--- config.mk ---
export PLATFORM = ihp-sg13g2
export DESIGN_NAME = baccarat_ctrl
export DESIGN_NICKNAME = d
export VERILOG_FILES = /design/src/rtl/baccarat_ctrl.sv
export SDC_FILE = /design/constraint.sdc
export NUM_CORES = 1
export LEC_CHECK = 0
export BUFFER_PORTS_ARGS = -buffer_cell sg13g2_buf_2
export CAP_MARGIN = 20
export CELL_PAD_IN_SITES_DETAIL_PLACEMENT = 0
export CELL_PAD_IN_SITES_GLOBAL_PLACEMENT = 1
export CORE_AREA = 20 20 83 86
export DETAILED_ROUTE_END_ITERATION = 10
export DIE_AREA = 0 0 103 106
export PLACE_DENSITY_LB_ADDON = 0.1
export SYNTH_ARGS = -nofsm -noshare
export SYNTH_HDL_FRONTEND = slang
export SYNTH_SLANG_ARGS = --single-unit
--- constraint.sdc ---
create_clock -name slow_clock -period 1.1 [get_ports slow_clock]
set_clock_uncertainty 0.15 [all_clocks]
set_input_delay 0.33 -clock slow_clock [delete_from_list [all_inputs] [get_ports slow_clock]]
set_output_delay 0.33 -clock slow_clock [all_outputs]
set_load 0.03 [all_outputs]
--- src/rtl/baccarat_ctrl.sv ---
// Baccarat hand sequencer: steps the card-load strobes through one hand, applies
// the third-card drawing rules and raises the win lights once the hand is settled.
module baccarat_ctrl (
  input  logic       slow_clock,
  input  logic       resetb,
  input  logic [3:0] pscore,
  input  logic [3:0] dscore,
  input  logic [3:0] pcard3,
  output logic       load_pcard1,
  output logic       load_pcard2,
  output logic       load_pcard3,
  output logic       load_dcard1,
  output logic       load_dcard2,
  output logic       load_dcard3,
  output logic       player_win_light,
  output logic       dealer_win_light,
  output logic       game_done,
  output logic [3:0] state_out
);

  typedef enum logic [3:0] {
    S_P1   = 4'd0,
    S_D1   = 4'd1,
    S_P2   = 4'd2,
    S_D2   = 4'd3,
    S_EVAL = 4'd4,
    S_P3   = 4'd5,
    S_BDEC = 4'd6,
    S_D3   = 4'd7,
    S_DONE = 4'd8
  } state_t;

  state_t     r_state;
  logic [5:0] r_load;
  logic       r_done;
  state_t     w_next;

  // Dealer third-card rule; tens and face cards count as zero.
  function automatic logic f_dealer_draw(input logic [3:0] ds, input logic [3:0] pc3);
    logic [3:0] v;
    v = (pc3 <= 4'd9) ? pc3 : 4'd0;
    return (ds <= 4'd2) ||
           ((ds == 4'd3) && (v != 4'd8)) ||
           ((ds == 4'd4) && (v >= 4'd2) && (v <= 4'd7)) ||
           ((ds == 4'd5) && (v >= 4'd4) && (v <= 4'd7)) ||
           ((ds == 4'd6) && (v >= 4'd6) && (v <= 4'd7));
  endfunction

  function automatic state_t f_next(input state_t s, input logic [3:0] ps,
                                    input logic [3:0] ds, input logic [3:0] pc3);
    state_t n;
    n = S_P1;
    case (s)
      S_P1:   n = S_D1;
      S_D1:   n = S_P2;
      S_P2:   n = S_D2;
      S_D2:   n = S_EVAL;
      S_EVAL: begin
        if ((ps >= 4'd8) || (ds >= 4'd8)) n = S_DONE;
        else if (ps <= 4'd5)              n = S_P3;
        else if (ds <= 4'd5)              n = S_D3;
        else                              n = S_DONE;
      end
      S_P3:   n = S_BDEC;
      S_BDEC: n = f_dealer_draw(ds, pc3) ? S_D3 : S_DONE;
      S_D3:   n = S_DONE;
      S_DONE: n = S_DONE;
      default: n = S_P1;
    endcase
    return n;
  endfunction

  // Strobe order: {pcard1, dcard1, pcard2, dcard2, pcard3, dcard3}.
  function automatic logic [5:0] f_loads(input state_t s);
    logic [5:0] l;
    l = 6'b000000;
    case (s)
      S_P1: l = 6'b100000;
      S_D1: l = 6'b010000;
      S_P2: l = 6'b001000;
      S_D2: l = 6'b000100;
      S_P3: l = 6'b000010;
      S_D3: l = 6'b000001;
      default: l = 6'b000000;
    endcase
    return l;
  endfunction

  assign w_next = f_next(r_state, pscore, dscore, pcard3);

  // Outputs are registered from the next state so they always match r_state.
  always_ff @(posedge slow_clock) begin
    if (!resetb) begin
      r_state <= S_P1;
      r_load  <= f_loads(S_P1);
      r_done  <= 1'b0;
    end else begin
      r_state <= w_next;
      r_load  <= f_loads(w_next);
      r_done  <= (w_next == S_DONE);
    end
  end

  assign load_pcard1 = r_load[5];
  assign load_dcard1 = r_load[4];
  assign load_pcard2 = r_load[3];
  assign load_dcard2 = r_load[2];
  assign load_pcard3 = r_load[1];
  assign load_dcard3 = r_load[0];
  assign game_done   = r_done;
  assign state_out   = r_state;

  // Lights track the live scores while the hand is finished; a tie lights both.
  assign player_win_light = r_done && (pscore >= dscore);
  assign dealer_win_light = r_done && (dscore >= pscore);

endmodule

* After elaboration in Yosys (flattened, before gate mapping)
Index checks and enable logic that the tools add are counted.
** Storage, ports and cells
- Output and inout port bits :: 13
- Bits in registers :: 11
- Input port bits :: 14
** Cells by class
- Equal/unequal tests :: 19
- Mux-type cells :: 7
- $lt $le $gt $ge :: 12
- Reduce and logical (&&, ||, !) cells :: 17
** Operators by type and width (number)
- equality test 4 x 3 -> 1 bit (second input constant) :: 9
- one-hot mux 6 bit (6 select lines) :: 1
- one-hot mux 4 bit (8 select lines) :: 1
- equality test 4 x 2 -> 1 bit (second input constant) :: 5
- two-way mux 4 bit :: 5
- less-or-equal comparator 4 x 3 -> 1 bit (second input constant) :: 3
- logical AND 1 bit :: 9
- equality test 4 x 1 -> 1 bit (second input constant) :: 2
- equality test 4 bit (second input constant) :: 2
- greater-or-equal comparator 4 x 3 -> 1 bit (second input constant) :: 2
- greater-or-equal comparator 4 bit :: 2
- greater-or-equal comparator 4 bit (second input constant) :: 2
- zero test 4 bit :: 2
- logical OR 1 bit :: 5
- greater-or-equal comparator 4 x 2 -> 1 bit (second input constant) :: 1
- less-or-equal comparator 4 x 2 -> 1 bit (second input constant) :: 1
- less-or-equal comparator 4 bit (second input constant) :: 1
- inequality test 4 bit (second input constant) :: 1
- OR reduction 2 bit :: 1

* Logic depth before layout (Yosys ltp)
Gate-level depths: netlist of the first run.
- Depth in word-level cells :: 12
- Depth in mapped cells :: 6
- Depth with buffers taken out :: 5

* Worst setup path before layout of the first run
OpenSTA, ideal clock, no wires.
- Path kind :: reg-to-output
- Start :: register r_done, in the netlist game_done
- End :: output port player_win_light
- Setup slack :: -0.177 ns
- Path buffers :: 0
- Cell stages (with the launch flop) :: 6
- Data arrival time :: 0.797 ns
- Cells stage by stage :: dfrbpq_1 inv_1 nor2_1 nand2_1 a21oi_1 a21o_1
** On the way
- Word-level cells in the longest chain between the ends :: 1
** RTL lines
- start: declaration :: RTL line 35 : logic r_done;
- start signal: assignment :: RTL line 100 : r_done <= (w_next == S_DONE);
- logical AND 1 bit :: RTL line 114 : assign player_win_light = r_done && (pscore >= dscore);
- end: declaration :: RTL line 15 : output logic player_win_light,
Every way passes these cells.

* Worst setup path in the final report of the first run
- Start :: input port pscore[2]
- End :: output port dealer_win_light
** On the way
- Word-level cells in the longest chain between the ends :: 2
** RTL lines
- start: declaration :: RTL line 6 : input logic [3:0] pscore,
- greater-or-equal comparator 4 bit :: RTL line 115 : assign dealer_win_light = r_done && (dscore >= pscore);
- logical AND 1 bit :: RTL line 115
- end: declaration :: RTL line 16 : output logic dealer_win_light,
Every way passes these cells.

==> qor.yml, run 1 <==
cts_made_buffers: 3
rr_startpoint: "state_out[1]"
io_pins: 27
worstMarginPinSlew_ns: 0.1556
min_period_ns: 1.399
fmax_ghz: 0.7146
insertion_delay_ns: 0.16
tapCellCount: 0
antenna_found_initial: 0
cellPowerDensity_nw_per_um2: 440.6
r2r-end: "state_out[0]"
place_congestion: 0.4956
finalMaxSlewViolations: 0
wl_per_cell_um: 18.37
ys_ff_latch: 10
dpl_cell_area_um2: 1680
drt_iter0_drc: 51
h-tree-depth: 1
critPathMaxFanout: 4
fin_area_um2: 1972
ir_drop_v: 0.001285
grt_max_degree: 8
synth_top_area_share_pct: 41.22
placementRows: 16
end_kind: "primary output"
synth_ff_type: "dfrbpq_1"
cts_tree: "done"
power.total_mw: 0.8690
worst_slack_ns: -0.2993
synth_warnings: 1
violations: "setup timing"
start_util_pct: 31.49
diodes: 0
worstPathArrival_ns: 0.92
dieArea_um2: 10920
rrSetupSlack_ns: 0.03
startpoint_type: "input pin"
status: "finished with violations"
syn_avg_cell_area_um2: 14.49
crit_type: "in2out"
synthCells: 82
hold_path.class: "in2reg"
relSlewSlack_pct: 93.80
rsz0062_at_grt: "true"
nets: 174
drt-total-wl_um: 2902
hold_depth: 2
clkTransAtPathRegs_ns: 0.06
dp_slack_ns: -0.3449
cts_max_path_buffers: 2
synth_area_um2: 1188
drc: 0
drt_pass1_iterations: 4
fill_cells: 241
final_util_pct: 52.26
p_leak_nw: 122.3
overflow: 0
die_x_um: 103
ys_top_cells_by_count: "dfrbpq_1 (10), nand2_1 (8), o21ai_1 (8)"
crit_start: "pscore[2]"
viasPerCell: 4.810
ys_seq_area_share_pct: 41.22
yosysUniqueCellTypes: 25
cp.required_ns: 0.62
fin_crit_sh_pct: 127.2
io_buffer_count: 26
finalHoldViolCount: 0
drive_above_1_share_pct: 32.28
cts_hold_buf: 0
die_height_um: 106
synth_area_leaders: "dfrbpq_1 (41%), o21ai_1 (6.1%), nand2b_1 (5.3%), nand2_1 (4.9%), nand3_1 (4.6%)"
vias: 760
setup_viol: 2
cap_violations: 0
placeableCoreArea_um2: 3774
hpwl_um: 2383
postRouteAntennaNets: 0
grtUsageTotal_pct: 3.795
hp-start: "resetb"
rr_worst_depth: 5
grt_pass1_wl_um: 4543
synth.most_common_cell: "dfrbpq_1"
grt_pass1_vias: 771
drv_fanout: 0
root_buffer: "buf_2"
endpoint: "dealer_win_light"
yosysTopAreaCell: "dfrbpq_1"
clock-sinks: 10
syn_to_final_growth_pct: 65.95
through the flow:
| stage | TNS, ns | hold WS, ns | instances |
|---|---|---|---|
| final | -0.5687 | 0.1625 | 158 |
| after global routing | -0.9378 | 0.1665 | 158 |
| after CTS | -0.6067 | 0.1604 | 153 |
| after detailed placement | -1.653 | 0.2215 | 147 |
| after global placement | -1.591 | 0.2186 | 147 |
| after floorplan | -0.3022 | 0.2245 | 91 |
placed cells by master, fill, tap and decap left out, drive strengths merged, types with 2 or more instances in the layout:
cell / Yosys / final
tiehi: 1 / 10
a22oi: 2 / 2
nand4: 2 / 2
buf: 2 / 69
nor4: 4 / 4
nand2: 8 / 8
dfrbpq: 10 / 10
nor2b: 3 / 3
nor3: 5 / 5
o21ai: 8 / 8
and2: 2 / 2
nor2: 6 / 6
inv: 4 / 4
a21oi: 5 / 5
or2: 2 / 2
nand3: 6 / 6
nand2b: 8 / 8
worst min path at each step:
| stage | end | slack, ns |
|---|---|---|
| 2_1_floorplan | r_load[5] | 0.22 |
| 3_3_place_gp | r_load[2] | 0.22 |
| 3_5_place_dp | r_load[2] | 0.22 |
| 4_1_cts | r_load[5] | 0.16 |
| 5_1_grt | r_load[5] | 0.17 |
| 6_report | r_load[5] | 0.16 |
critical path: stages:
cell and delay, ns:
buf_16 0.06, nand2b_2 0.11, and2_1 0.08, a22oi_1 0.10
o21ai_1 0.07, o21ai_1 0.05, buf_2 0.13
cell families (layout without fill, tap and decap cells):
| logic type | Yosys count | count (layout) | share of synthesized area (%) |
|---|---|---|---|
| other cells | 1 | 10 | 0.6107 |
| compound gates | 16 | 16 | 12.82 |
| flops | 10 | 10 | 41.22 |
| simple gates | 47 | 47 | 36.64 |
| buf+inv | 6 | 73 | 6.260 |
| xor+xnor | 2 | 2 | 2.443 |
layout make-up:
| cell class | instances | area (um2) | share of cell area, % |
|---|---|---|---|
| clock buffer | 3 | 27.22 | 1.380 |
| multi-input combinational | 65 | 665.9 | 33.76 |
| sequential | 10 | 497.1 | 25.21 |
| timing repair buffer | 66 | 687.7 | 34.87 |
| inverter | 4 | 21.77 | 1.104 |
| tie | 10 | 72.58 | 3.680 |
power breakdown:
part | total, mW | switching (mW) | internal (mW)
Combinational | 0.214 | 0.108 | 0.107
Sequential | 0.528 | 0.00802 | 0.520
Clock | 0.126 | 0.0720 | 0.0542
state kept, by name (all words and copies together) (netlist names):
signal,cells
game_done,1
r_load,6
state_out,3
repair_timing:
| action | 4_1_cts | 5_1_grt |
|---|---|---|
| setup buffers | 3 | 5 |
| endpoints found under the setup margin | 10 | 11 |
| pin swaps | 4 | 14 |
| gates resized for setup | 12 | 15 |
| hold endpoints to repair | 0 | 0 |
per-layer routing:
layer | GRT usage [%] | wire length [um] | vias to the layer above
Metal1 | - | - | 438
Metal3 | 5.629 | 1230 | 6
Metal4 | 0.04598 | 31 | 0
Metal2 | 10.21 | 1640 | 316
Metal5 | 0 | 0 | -
Power figures use the tool's default switching activity.
==> run 2, diff against run 1 <==
--- a/config.mk
+++ b/config.mk
@@ -13,6 +13,7 @@
 export DETAILED_ROUTE_END_ITERATION = 10
 export DIE_AREA = 0 0 103 106
 export PLACE_DENSITY_LB_ADDON = 0.1
+export RECOVER_POWER = 50
 export SYNTH_ARGS = -nofsm -noshare
 export SYNTH_HDL_FRONTEND = slang
 export SYNTH_SLANG_ARGS = --single-unit
==> run 2 against run 1 <==
Against the previous run:
- sequential power hardly changed
- the flow still finishes with violations (setup timing)
- largest power group unchanged
- final cell count stayed put
- maximum frequency stayed put
- highest routed layer unchanged
- worst setup slack stayed put
==> qor.yml, run 2 (synthesis results as in run 1) <==
swShare_pct: 21.64
drt_iter0_drc: 52
drv_fanout: 0
final_common_cell: "buf_1"
rr_worst_depth: 5
grt_pass1_vias: 771
dr_wl_metal4_um: 31
p_int_mw: 0.6787
grtUsageTotal_pct: 3.795
power.total_mw: 0.8662
cap_violations: 0
die_height_um: 106
dpl.cell_count: 147
postRouteAntennaNets: 0
fmax_ghz: 0.7146
rrSetupSlack_ns: 0.03
grt_max_degree: 8
worstPathArrival_ns: 0.92
dieArea_um2: 10920
wl_metal3_um: 1228
regArea_um2: 497.1
worstMarginPinSlew_ns: 0.1556
path_buf_inv: 2
comb_power_share_pct: 24.4
hold_depth: 2
rsz0062_at_grt: "true"
tapCellCount: 0
vias: 764
nets: 174
worst_path_max_delay_cell: "buf_2"
cts_made_buffers: 3
insertion_delay_ns: 0.16
end_kind: "primary output"
crit_type: "in2out"
min_period_ns: 1.399
wl_per_cell_um: 18.30
cpLargestDelayFamily: "compound AO/OA/AOI/OAI gates"
relSlewSlack_pct: 93.80
h-tree-depth: 1
p_leak_nw: 122.2
clkTransAtPathRegs_ns: 0.06
diodes: 0
multi_input_area_um2: 665.9
drt_pass1_iterations: 4
ir_drop_v: 0.001814
setup_viol: 2
finalMaxSlewViolations: 0
most-common-layout-cells: "buf_1 (39), buf_2 (20), tiehi (10), o21ai_1 (8)"
die_x_um: 103
hpwl_um: 2383
place_congestion: 0.4956
status: "finished with violations"
placeableCoreArea_um2: 3774
viasPerCell: 4.835
drc: 0
start_util_pct: 31.49
hold_path.class: "in2reg"
startpoint_type: "input pin"
antenna_found_initial: 0
placementRows: 16
timing.critical_path.mode_cell: "o21ai_1"
crit_chain: "buf_16 > nand2b_2 > and2_1 > a22oi_1 > o21ai_1 > o21ai_1 > buf_2"
hp-start: "resetb"
wl_metal2_um: 1633
root_buffer: "buf_2"
rr_startpoint: "state_out[1]"
regMostFlops: "r_load"
critical_path.max_stage_delay_ns: 0.13
cellPowerDensity_nw_per_um2: 441.7
finalNonFillerCells: 158
cp.required_ns: 0.62
worst_slack_ns: -0.2993
grt_pass1_wl_um: 4543
fill_cells: 244
p_sw_mw: 0.1874
overflow: 0
final_util_pct: 51.97
fin_hold_ws_ns: 0.1619
drt-total-wl_um: 2892
io_pins: 27
clock-sinks: 10
largest_reg_flops: 6
clkPwrFrac_pct: 14.6
cts_max_path_buffers: 2
io_buffer_count: 26
syn_to_final_growth_pct: 65.04
r2r-end: "state_out[0]"
finalHoldViolCount: 0
violations: "setup timing"
fin_crit_sh_pct: 127.2
critPathMaxFanout: 4
seq_power_share_pct: 60.9
drive_above_1_share_pct: 28.48
cts_tree: "done"
holdPathEnd: "r_load[5]"
[run 2: cell count changes in the layout (fill, tap and decap cells not counted)]
cell	before	now
buf_1	33	39
buf_2	26	20
[run 2: per-stage QoR]
step	setup TNS (ns)	instance area [um2]	setup WS [ns]
4_1_cts	-0.6067	1838	-0.3144
3_5_place_dp	-1.653	1680	-0.3449
3_3_place_gp	-1.591	1680	-0.3320
5_1_grt	-0.9378	1961	-0.3666
2_1_floorplan	-0.3022	1257	-0.1555
6_report	-0.5687	1961	-0.2993
[run 2: metal layers]
| layer | share of wire (%) | GRT usage [%] |
|---|---|---|
| Metal5 | 0 | 0 |
| Metal4 | 1.1 | 0.04598 |
| Metal3 | 42 | 5.629 |
| Metal2 | 56 | 10.21 |
[run 2: how the worst max path moves through the flow]
stage,start,endpoint,depth (start not counted)
after global placement,pscore[2],dealer_win_light,7
final,pscore[2],dealer_win_light,7
after floorplan,pscore[2],dealer_win_light,5
after CTS,pscore[2],dealer_win_light,7
after detailed placement,pscore[2],dealer_win_light,7
after global routing,pscore[2],dealer_win_light,7
[run 2: power groups by stage]
stage | sequential (mW) | combinational [mW] | clock [mW]
floorplan | 0.559 | 0.0753 | 0
global placement | 0.534 | 0.176 | 0
detailed placement | 0.534 | 0.178 | 0
CTS | 0.526 | 0.194 | 0.131
global route | 0.529 | 0.231 | 0.144
finish | 0.528 | 0.212 | 0.127
[run 2: repair_timing]
item	4_1_cts	5_1_grt
setup buffers	3	5
resized for setup	12	15
setup endpoints to repair	10	11
hold buffers	0	0
pin swaps	4	14
gates cloned	0	0
[run 2: cell type report]
class	instances	area share, %
multi-input combinational	65	33.95
sequential	10	25.35
timing repair buffer	66	34.51
inverter	4	1.110
clock buffer	3	1.388
tie	10	3.700
